## config.mk

```make
export PLATFORM = asap7
export DESIGN_NAME = fetch_unit
export DESIGN_NICKNAME = d
export VERILOG_FILES = /design/src/rtl/fetch_pkg.sv /design/src/rtl/fetch_queue.sv /design/src/rtl/fetch_unit.sv
export SDC_FILE = /design/constraint.sdc
export NUM_CORES = 1
export LEC_CHECK = 0
export ABC_CLOCK_PERIOD_IN_PS = 502
export BUFFER_PORTS_ARGS = -buffer_cell BUFx2_ASAP7_75t_R
export CORE_AREA = 1.2 1.2 18.4 18.6
export CORNER = WC
export CTS_BUF_LIST = BUFx4_ASAP7_75t_R BUFx8_ASAP7_75t_R BUFx16f_ASAP7_75t_R
export DETAILED_ROUTE_END_ITERATION = 8
export DIE_AREA = 0 0 19.6 19.8
export GPL_TIMING_DRIVEN = 0
export SLEW_MARGIN = 20
export SYNTH_ARGS = -nofsm -noshare
export SYNTH_HDL_FRONTEND = slang
export SYNTH_SLANG_ARGS = --single-unit
```

## constraint.sdc

```tcl
# times in ps, capacitances in fF
create_clock -name clk -period 502 [get_ports clk]
set_clock_uncertainty 5 [all_clocks]
set_input_delay 100.4 -clock clk [delete_from_list [all_inputs] [get_ports clk]]
set_output_delay 100.4 -clock clk [all_outputs]
set_load 1 [all_outputs]
```

## src/rtl/fetch_pkg.sv

```systemverilog
`default_nettype none
// ============================================================================
// Module      : fetch_pkg
// Description : Shared types and constants for the instruction fetch
//               front-end: queue depth, halfword PC type, queue entry
//               layout, ROM bank-select encodings and a consume clamp helper.
// Revision    : 1.0 - initial release
// ============================================================================
package fetch_pkg;

    // Queue depth in halfword entries (power of two).
    localparam int QDEPTH = 4;

    // Halfword program counter.
    typedef logic [14:0] hpc_t;

    // One queue slot: the instruction halfword and the address it came from.
    typedef struct packed {
        logic [15:0] instr;
        hpc_t        pc;
    } qentry_t;

    // IR_0 bank-select encodings. SEL0_IR1 is reserved and never driven.
    localparam logic [1:0] SEL0_DATA0 = 2'd0;
    localparam logic [1:0] SEL0_IR1   = 2'd1;
    localparam logic [1:0] SEL0_DATA1 = 2'd2;

    // Decode may not take more instructions than are on offer.
    function automatic logic [1:0] clamp_consume(input logic [1:0] req,
                                                 input logic [1:0] avail);
        return (req > avail) ? avail : req;
    endfunction

endpackage : fetch_pkg
`default_nettype wire

```

## src/rtl/fetch_queue.sv

```systemverilog
`default_nettype none
// ============================================================================
// Module      : fetch_queue
// Description : Circular halfword buffer. Accepts a pair of writes and up to
//               two reads per cycle; flush empties it and rewinds pointers.
// Ports       : clk, rst        - clock, synchronous active-high reset
//               flush_i         - discard contents, pointers back to 0
//               wr_en_i         - write wr_data0_i / wr_data1_i this cycle
//               wr_data0_i/1_i  - entries for wr_ptr and wr_ptr+1
//               rd_cnt_i        - entries retired this cycle (0..2)
//               count_o         - number of occupied entries
//               rd_data0_o/1_o  - entries at rd_ptr and rd_ptr+1 (raw)
// Revision    : 1.0 - initial release
// ============================================================================
module fetch_queue
    import fetch_pkg::*;
#(
    parameter int DEPTH = 4
) (
    input  logic                         clk,
    input  logic                         rst,
    input  logic                         flush_i,
    input  logic                         wr_en_i,
    input  qentry_t                      wr_data0_i,
    input  qentry_t                      wr_data1_i,
    input  logic [1:0]                   rd_cnt_i,
    output logic [$clog2(DEPTH+1)-1:0]   count_o,
    output qentry_t                      rd_data0_o,
    output qentry_t                      rd_data1_o
);

    localparam int PTR_W = $clog2(DEPTH);
    localparam int CNT_W = $clog2(DEPTH+1);

    qentry_t            mem_q [DEPTH];
    logic [PTR_W-1:0]   rd_ptr_q;
    logic [PTR_W-1:0]   wr_ptr_q;
    logic [CNT_W-1:0]   count_q;

    logic [PTR_W-1:0]   wr_ptr_p1;
    logic [PTR_W-1:0]   rd_ptr_p1;
    logic [CNT_W-1:0]   count_d;

    // Pointers wrap naturally because DEPTH is a power of two.
    assign wr_ptr_p1 = wr_ptr_q + PTR_W'(1);
    assign rd_ptr_p1 = rd_ptr_q + PTR_W'(1);

    assign count_d = count_q - CNT_W'(rd_cnt_i) + (wr_en_i ? CNT_W'(2) : CNT_W'(0));

    always_ff @(posedge clk) begin
        if (rst || flush_i) begin
            rd_ptr_q <= '0;
            wr_ptr_q <= '0;
            count_q  <= '0;
        end else begin
            rd_ptr_q <= rd_ptr_q + PTR_W'(rd_cnt_i);
            if (wr_en_i) begin
                wr_ptr_q <= wr_ptr_q + PTR_W'(2);
            end
            count_q <= count_d;
        end
    end

    // Storage needs no reset: consumers gate the read data with count_o.
    always_ff @(posedge clk) begin
        if (wr_en_i && !rst && !flush_i) begin
            mem_q[wr_ptr_q]  <= wr_data0_i;
            mem_q[wr_ptr_p1] <= wr_data1_i;
        end
    end

    assign count_o    = count_q;
    assign rd_data0_o = mem_q[rd_ptr_q];
    assign rd_data1_o = mem_q[rd_ptr_p1];

endmodule : fetch_queue
`default_nettype wire

```

## src/rtl/fetch_unit.sv

```systemverilog
`default_nettype none
// ============================================================================
// Module      : fetch_unit
// Description : Instruction fetch front-end for the dual-issue Thumb core.
//               Drives the dual-bank ROM address/selects, buffers returned
//               halfwords in a small queue and presents up to two in-order
//               instructions per cycle to decode. Branches flush and redirect.
// Ports       : clk, rst              - clock, synchronous active-high reset
//               Rom_addr, pc_1        - ROM word address / bank-0 increment
//               sel_mem_1, sel_mem_0  - IR_1 / IR_0 bank selects
//               IR_0, IR_1            - halfwords at fetch_pc, fetch_pc+1
//               inst_0, inst_1        - queue head and head+1 (0 if absent)
//               inst_0_pc             - halfword address of inst_0
//               inst_cnt              - valid instructions presented (0..2)
//               consume               - instructions taken by decode
//               branch_valid/_target  - redirect request and address
// Revision    : 1.0 - initial release
// ============================================================================
module fetch_unit
    import fetch_pkg::*;
#(
    parameter int          QDEPTH   = fetch_pkg::QDEPTH,
    parameter logic [14:0] RESET_PC = 15'h0
) (
    input  logic        clk,
    input  logic        rst,
    output logic [13:0] Rom_addr,
    output logic        pc_1,
    output logic        sel_mem_1,
    output logic [1:0]  sel_mem_0,
    input  logic [15:0] IR_0,
    input  logic [15:0] IR_1,
    output logic [15:0] inst_0,
    output logic [15:0] inst_1,
    output logic [14:0] inst_0_pc,
    output logic [1:0]  inst_cnt,
    input  logic [1:0]  consume,
    input  logic        branch_valid,
    input  logic [14:0] branch_target
);

    localparam int CNT_W = $clog2(QDEPTH+1);

    hpc_t             fetch_pc_q;
    hpc_t             fetch_pc_d;
    logic [CNT_W-1:0] count;
    logic [1:0]       consume_eff;
    logic [1:0]       rd_cnt;
    logic             fetch_en;
    qentry_t          wr_data0;
    qentry_t          wr_data1;
    qentry_t          rd_data0;
    qentry_t          rd_data1;

    // ---------------------------------------------------------------- decode
    assign inst_cnt    = (count >= CNT_W'(2)) ? 2'd2 : count[1:0];
    assign consume_eff = clamp_consume(consume, inst_cnt);

    // Fetch only when a full pair is guaranteed to fit after this cycle's
    // retirement; a branch suppresses fetch of the now-stale stream.
    assign fetch_en = !branch_valid &&
                      ((count - CNT_W'(consume_eff)) <= CNT_W'(QDEPTH-2));

    // The consume presented alongside a branch is discarded with the flush.
    assign rd_cnt = branch_valid ? 2'd0 : consume_eff;

    assign wr_data0 = '{instr: IR_0, pc: fetch_pc_q};
    assign wr_data1 = '{instr: IR_1, pc: fetch_pc_q + 15'd1};

    always_comb begin
        fetch_pc_d = fetch_pc_q;
        if (branch_valid) begin
            fetch_pc_d = branch_target;
        end else if (fetch_en) begin
            fetch_pc_d = fetch_pc_q + 15'd2;
        end
    end

    always_ff @(posedge clk) begin
        if (rst) begin
            fetch_pc_q <= RESET_PC;
        end else begin
            fetch_pc_q <= fetch_pc_d;
        end
    end

    // ------------------------------------------------------------ ROM drive
    // Even PC: bank 0 holds fetch_pc, bank 1 holds fetch_pc+1.
    // Odd PC : bank 1 holds fetch_pc, bank 0 (at word+1) holds fetch_pc+1.
    assign Rom_addr  = fetch_pc_q[14:1];
    assign pc_1      = fetch_pc_q[0];
    assign sel_mem_1 = !fetch_pc_q[0];
    assign sel_mem_0 = fetch_pc_q[0] ? SEL0_DATA1 : SEL0_DATA0;

    // ---------------------------------------------------------------- queue
    fetch_queue #(
        .DEPTH (QDEPTH)
    ) u_queue (
        .clk        (clk),
        .rst        (rst),
        .flush_i    (branch_valid),
        .wr_en_i    (fetch_en),
        .wr_data0_i (wr_data0),
        .wr_data1_i (wr_data1),
        .rd_cnt_i   (rd_cnt),
        .count_o    (count),
        .rd_data0_o (rd_data0),
        .rd_data1_o (rd_data1)
    );

    // ---------------------------------------------------------- presentation
    assign inst_0    = (count >= CNT_W'(1)) ? rd_data0.instr : 16'h0;
    assign inst_0_pc = (count >= CNT_W'(1)) ? rd_data0.pc    : 15'h0;
    assign inst_1    = (count >= CNT_W'(2)) ? rd_data1.instr : 16'h0;

    // Decode must never claim more than it was offered.
    a_consume_bound : assert property (
        @(posedge clk) disable iff (rst || branch_valid) consume <= inst_cnt
    );

endmodule : fetch_unit
`default_nettype wire
```

==> results of run 1 <==
==> per-layer routing <==
metal	GRT usage (%)	vias to the layer above	part of all wire (%)
M4	2.51	55	8.2
M5	1.86	0	1.7
M7	0	-	0
M2	23.0	5100	42
M1	-	3634	-
M6	0	0	0
M3	19.0	491	48
==> cells in the mapped netlist (all sizes together) <==
library cell,instances
DFFHQN,145
AOI21,80
TIELO,1
AO22,2
NOR2,57
INV,73
AND4,1
AO221,18
AND5,4
AO31,9
AND2,46
AO211,1
NOR3,2
OR2,3
OA211,58
OR3,20
AO32,5
AND3,27
AOI211,3
OR4,9
OA31,1
AO21,106
XNOR2,14
OA21,63
BUF,98
NAND2,68
OR5,6
OAI21,4
OAI22,1
==> report_power, final <==
group	switching (mW)	internal, mW	total (mW)
Combinational	0.0871	0.115	0.203
Clock	0.127	0.239	0.366
Sequential	0.0322	0.349	0.382
Total	0.246	0.703	0.952
==> logic make-up after synthesis <==
logic type             after synthesis  synth area share [%]
flip-flops                         145                  36.5
other                                1                0.0377
XOR/XNOR                            14                  1.94
AO/OA/AOI/OAI                      351                  33.6
AND/OR/NAND/NOR                    243                  18.8
buffers and inverters              171                  9.15
==> worst reg2reg max path, delay by kind of cell (launching register included) <==
kind | cells | stage delay (ps)
simple gates | 1 | 25
compound gates | 3 | 157
flops | 1 | 88
buf+inv | 3 | 187
==> area by class of cell <==
type	count	area share, %
Multi-Input combinational cell	608	43.4
Sequential cell	145	29.0
Clock buffer	23	4.65
Tie cell	1	0.0300
Tap cell	126	2.52
Inverter	73	2.28
Timing Repair Buffer	209	11.4
Clock inverter	9	0.489
Buffer	95	6.25
==> sequential cells by signal, indices dropped and copies added (netlist names) <==
name	flops
u_queue.wr_ptr_q	1
u_queue.mem_q	124
u_queue.count_o	3
fetch_pc_q	15
u_queue.rd_ptr_q	2
==> how the worst max path moves through the flow <==
| stage | end | start | cells past startpoint |
|---|---|---|---|
| after floorplan | u_queue.mem_q[3][12]$_DFFE_PP_ | consume[0] | 7 |
| after CTS | inst_0_pc[10] | u_queue.rd_ptr_q[1]$_SDFF_PP0_ | 7 |
| after detailed placement | inst_0[12] | u_queue.rd_ptr_q[1]$_SDFF_PP0_ | 7 |
| after global placement | inst_0[13] | u_queue.rd_ptr_q[1]$_SDFF_PP0_ | 7 |
| final | inst_1[7] | u_queue.rd_ptr_q[1]$_SDFF_PP0_ | 7 |
| after global routing | inst_1[6] | u_queue.rd_ptr_q[1]$_SDFF_PP0_ | 7 |
==> through the flow <==
step | setup WS (ps) | util [%] | instances | hold slack, ps
global placement | -6.22 | 44.0 | 1166 | 75.2
detailed placement | -8.64 | 44.0 | 1166 | 76.3
CTS | -95.6 | 49.2 | 1273 | 0.167
global route | -116 | 50.1 | 1289 | 0.133
finish | -96.1 | 50.1 | 1289 | 4.89
floorplan | 64.2 | - | 925 | 72.0
==> what timing repair did <==
| action | CTS | global route |
|---|---|---|
| pin swaps | 1 | 16 |
| hold buffers | 68 | 10 |
| gates cloned | 1 | 6 |
| endpoints found under the hold margin | 69 | 10 |
| setup buffers | 7 | 2 |
| endpoints found under the setup margin | 51 | 126 |
| resized for setup | 69 | 64 |
==> flow_summary.json, run 1 <==
{
  "synthesis.area_um2": 116,
  "grt_pass1_vias": 8376,
  "cts_root_buf": "BUFx4",
  "layout.area.seq_um2": 42.3,
  "placed_area_um2": 128,
  "die_y_um": 19.8,
  "cp-start-kind": "flip-flop",
  "syn_to_final_growth_pct": 25.9,
  "rsz0062_at_grt": "yes",
  "drv_cap": 0,
  "finalCritPeriodShare_pct": 119,
  "htreeDepth": 4,
  "p_leak_nw": 1960,
  "gp_congestion": 0.548,
  "outcome": "finished with violations",
  "ios": 119,
  "whs_path_depth": 3,
  "vias": 9280,
  "power_mw": 0.952,
  "ant_nets": 0,
  "crit_family": "buffers and inverters",
  "peakVddDrop_mv": 3.13,
  "fillers": 1599,
  "netlist.area_leader.share_pct": 36.5,
  "worstPathMaxFanout": 7,
  "syn-mean-instance-area_um2": 0.125,
  "cts_max_path_buffers": 2,
  "synth_seq_area_share_pct": 36.5,
  "cts_sinks": 145,
  "m4_length_um": 255,
  "cts.reportedPaths.clkPinSlew_ps": 22,
  "r2r_setup_slack_ps": 13,
  "max_clock_freq_mhz": 1670,
  "ys.warnings.count": 1,
  "die-area_um2": 388,
  "synth_cell_types": 31,
  "ys_ff_latch": 145,
  "design_area_um2": 146,
  "hold_viol": 0,
  "clock_latency_ps": 161,
  "grt_pass1_wl_um": 4620,
  "tritoncts": "done",
  "grt_max_degree": 18,
  "routed_wl_um": 3100,
  "grt_use_total_pct": 9.53,
  "end_kind": "output port",
  "violations": "setup timing",
  "overflow": 0,
  "layout_min_cycle_time_ps": 598,
  "numCtsBuffers": 17,
  "timing.rr.end": "u_queue.mem_q[3][21]$_DFFE_PP_",
  "worstReg2RegStart": "u_queue.count_o[2]$_SDFF_PP0_",
  "initial_core_util_pct": 39.8,
  "final_max_slew_viol_count": 0,
  "slew_headroom_pct": 50.2,
  "power_density_nw_per_um2": 6520,
  "critPathMaxStageDelay_ps": 88,
  "drtIter0Drc": 229,
  "fin_setup_tns_ps": -4199,
  "drt_drc_violations_left": 0,
  "syn_inst": 925,
  "layout-drive-gt1-share_pct": 46.4,
  "final_cell_mix": "BUFx2, DFFHQNx1, AO21x1",
  "rows": 63,
  "num_antenna_cells": 0,
  "port_buffers": 115,
  "wl_m2_um": 1310,
  "synth_area_leader_cell": "DFFHQNx1",
  "final_common_cell": "BUFx2",
  "hold_start": "branch_target[2]",
  "synth_nets": 977,
  "arrival_ps": 493,
  "die_w_um": 19.6,
  "multi_input_area_um2": 63.4,
  "firstDrtPassIters": 4,
  "tightest_slew_ps": 159,
  "ys_top_cells_by_area": "DFFHQNx1, AOI21x1, AO21x1",
  "placeableCoreArea_um2": 291,
  "fin_nets": 1202,
  "setup_viol": 47,
  "wire_per_inst_um": 2.40,
  "wl_m3_um": 1480,
  "worstHoldEndpoint": "fetch_pc_q[2]$_SDFFE_PP0P_",
  "setup_slack_ps": -96.1,
  "dp_hpwl_um": 2220,
  "path_cells": "BUFx3 > BUFx6f > NOR2x2 > BUFx3 > AO221x1 > AOI21x1 > BUFx2",
  "r2r_cells": 7,
  "crit_buf_inv": 4,
  "viasPerCell": 7.20,
  "crit_path_frequent_cell": "BUFx3",
  "cp_data_required_time_ps": 397,
  "cpMaxStageDelayCell": "DFFHQNx1",
  "min_path_type": "in2reg",
  "criticalPathCategory": "reg2out"
}
Note: power is estimated with default switching activity, not from simulation.
==> run 2: changes to the inputs <==
ABC_AREA = 1   (was not set)
CORE_AREA = 1.2 1.2 18.3 18.5   (was 1.2 1.2 18.4 18.6)
DIE_AREA = 0 0 19.5 19.7   (was 0 0 19.6 19.8)
==> run 2 against run 1 <==
The run still ends with setup timing unresolved; largest cell class unchanged; total power is 37% higher; largest power group unchanged; via count is 3.2% higher; sequential power is 38% higher; setup slack worse by 14 ps; register-to-register slack worse by 57 ps.
==> flow_summary.json, run 2 <==
{
  "final_max_slew_viol_count": 0,
  "syn_to_final_growth_pct": 43.7,
  "synthesis.area_um2": 114,
  "hold_viol": 0,
  "dpl.cell_count": 1165,
  "drtIter0Drc": 169,
  "cts.reportedPaths.clkPinSlew_ps": 21,
  "worstReg2RegStart": "u_queue.count_o[1]$_SDFF_PP0_",
  "hold_start": "branch_valid",
  "vias": 9573,
  "ys.warnings.count": 1,
  "final_cell_mix": "BUFx2, AO21x1, DFFHQNx1",
  "synth_async_sr_flop_share_pct": 0,
  "grt_use_total_pct": 9.66,
  "cts_sinks": 145,
  "die_w_um": 19.5,
  "dp_hpwl_um": 2170,
  "fin_nets": 1270,
  "die-area_um2": 384,
  "overflow": 0,
  "crit_family": "buffers and inverters",
  "synth_seq_area_share_pct": 36.9,
  "initial_core_util_pct": 39.6,
  "regMostFlops": "u_queue.mem_q",
  "finalCritPeriodShare_pct": 122,
  "layout-drive-gt1-share_pct": 51.5,
  "gp_congestion": 0.542,
  "num_antenna_cells": 0,
  "ys_ff_latch": 145,
  "worstPathMaxFanout": 10,
  "final_util_pct": 56.8,
  "p_leak_nw": 2740,
  "ios": 119,
  "syn-mean-instance-area_um2": 0.124,
  "cts_max_path_buffers": 2,
  "tightest_slew_ps": 159,
  "synth_area_leader_cell": "DFFHQNx1",
  "ant_nets": 0,
  "syn_inst": 923,
  "outcome": "finished with violations",
  "tritoncts": "done",
  "peakVddDrop_mv": 3.51,
  "yosysMostFrequentCell": "AO21x1",
  "end_kind": "output port",
  "setup_slack_ps": -110,
  "netlist.area_leader.share_pct": 36.9,
  "crit_path_frequent_cell": "BUFx6f",
  "final_common_cell": "BUFx2",
  "synth_ff_type": "DFFHQNx1",
  "grt_max_degree": 17,
  "cp-start-kind": "flip-flop",
  "synthTopCellsByCount": "AO21x1, DFFHQNx1, NOR2x1",
  "port_buffers": 116,
  "routed_wl_um": 3260,
  "htreeDepth": 4,
  "fin_setup_tns_ps": -8112,
  "synth_cell_types": 33,
  "numCtsBuffers": 17,
  "placeableCoreArea_um2": 289,
  "ys_top_cells_by_area": "DFFHQNx1, AO21x1, NOR2x1",
  "pre_cts_slack_ps": -87.7,
  "clock_latency_ps": 162,
  "criticalPathCategory": "reg2out",
  "grt_pass1_wl_um": 4640,
  "largest_reg_flops": 124,
  "arrival_ps": 507,
  "power_mw": 1.30,
  "path_cells": "BUFx6f > BUFx6f > BUFx6f > BUFx4f > AO21x1 > AOI21x1 > BUFx3",
  "min_path_type": "in2reg",
  "layout_min_cycle_time_ps": 612,
  "die_y_um": 19.7,
  "drt_drc_violations_left": 0,
  "critPathMaxStageDelay_ps": 80,
  "final_cells": 1357,
  "power_density_nw_per_um2": 7910,
  "setup_viol": 189,
  "synth_nets": 975,
  "rows": 63,
  "wire_per_inst_um": 2.40,
  "rsz0062_at_grt": "yes",
  "cp_data_required_time_ps": 397,
  "max_clock_freq_mhz": 1630,
  "crit_buf_inv": 5,
  "viasPerCell": 7.05,
  "violations": "setup timing",
  "startpoint": "u_queue.rd_ptr_q[1]$_SDFF_PP0_",
  "drv_cap": 0,
  "cts_root_buf": "BUFx4",
  "cpMaxStageDelayCell": "DFFHQNx1",
  "firstDrtPassIters": 3,
  "grt_pass1_vias": 8695,
  "slew_headroom_pct": 50.4
}
[run 2: final cells by class]
type,instances,area [um^2]
timing repair buffer,298,30.0
tie,1,0.0437
tap,126,3.67
clock buffer,25,7.00
inverter,72,3.72
timing repair inverter,1,0.0437
multi-input combinational,625,66.8
clock inverter,7,0.846
fill,1455,125
sequential,145,42.3
buffer,57,9.99
[run 2: kinds of logic (layout without fill, tap and decap cells)]
| kind of cell | Yosys count | after routing | synth area share, % |
|---|---|---|---|
| xor gates and xnor gates | 17 | 17 | 2.38 |
| AOI/OAI and AO/OA | 382 | 382 | 33.8 |
| buffers and inverters | 152 | 460 | 8.96 |
| other | 1 | 1 | 0.0382 |
| and+or+nand+nor | 226 | 226 | 17.9 |
| DFF | 145 | 145 | 36.9 |
[run 2: path summary, 6_finish.rpt]
path	to	slack [ps]	cells after the start
setup / recovery	inst_0_pc[4]	-110	7
hold / removal	u_queue.rd_ptr_q[1]$_SDFF_PP0_	5	4
setup reg to reg	u_queue.mem_q[2][7]$_DFFE_PP_	-44	13
hold reg to reg	u_queue.mem_q[1][2]$_DFFE_PP_	70	1
[run 2: per-stage QoR]
step	hold slack [ps]	cell area [um^2]
after floorplan	67.7	114
after global placement	69.6	127
after detailed placement	70.4	127
after CTS	1.81	155
after global routing	4.39	164
final	4.80	164
[run 2: power breakdown]
part | switching (mW) | internal, mW
sequential | 0.0829 | 0.445
clock | 0.126 | 0.244
combinational | 0.158 | 0.242
[run 2: worst min-delay path, cell delays in order]
cell and delay (ps):
BUFx2 23, NOR2x1 34, OAI21x1 18, AOI21x1 13
[run 2: repair_timing]
action	4_1_cts	5_1_grt
pin swaps	29	35
hold buffers	83	0
gates cloned	12	14
setup buffers	46	39
gates resized for setup	281	177
hold endpoints to repair	79	0
setup endpoints to repair	180	190
[run 2: layer usage]
metal / vias up / wire length (um) / GRT usage (%)
M7: - / 0 / 0
M4: 77 / 265 / 2.07
M3: 520 / 1640 / 19.7
M2: 5291 / 1280 / 22.6
M5: 0 / 79 / 2.39
M6: 0 / 0 / 0
M1: 3685 / - / -
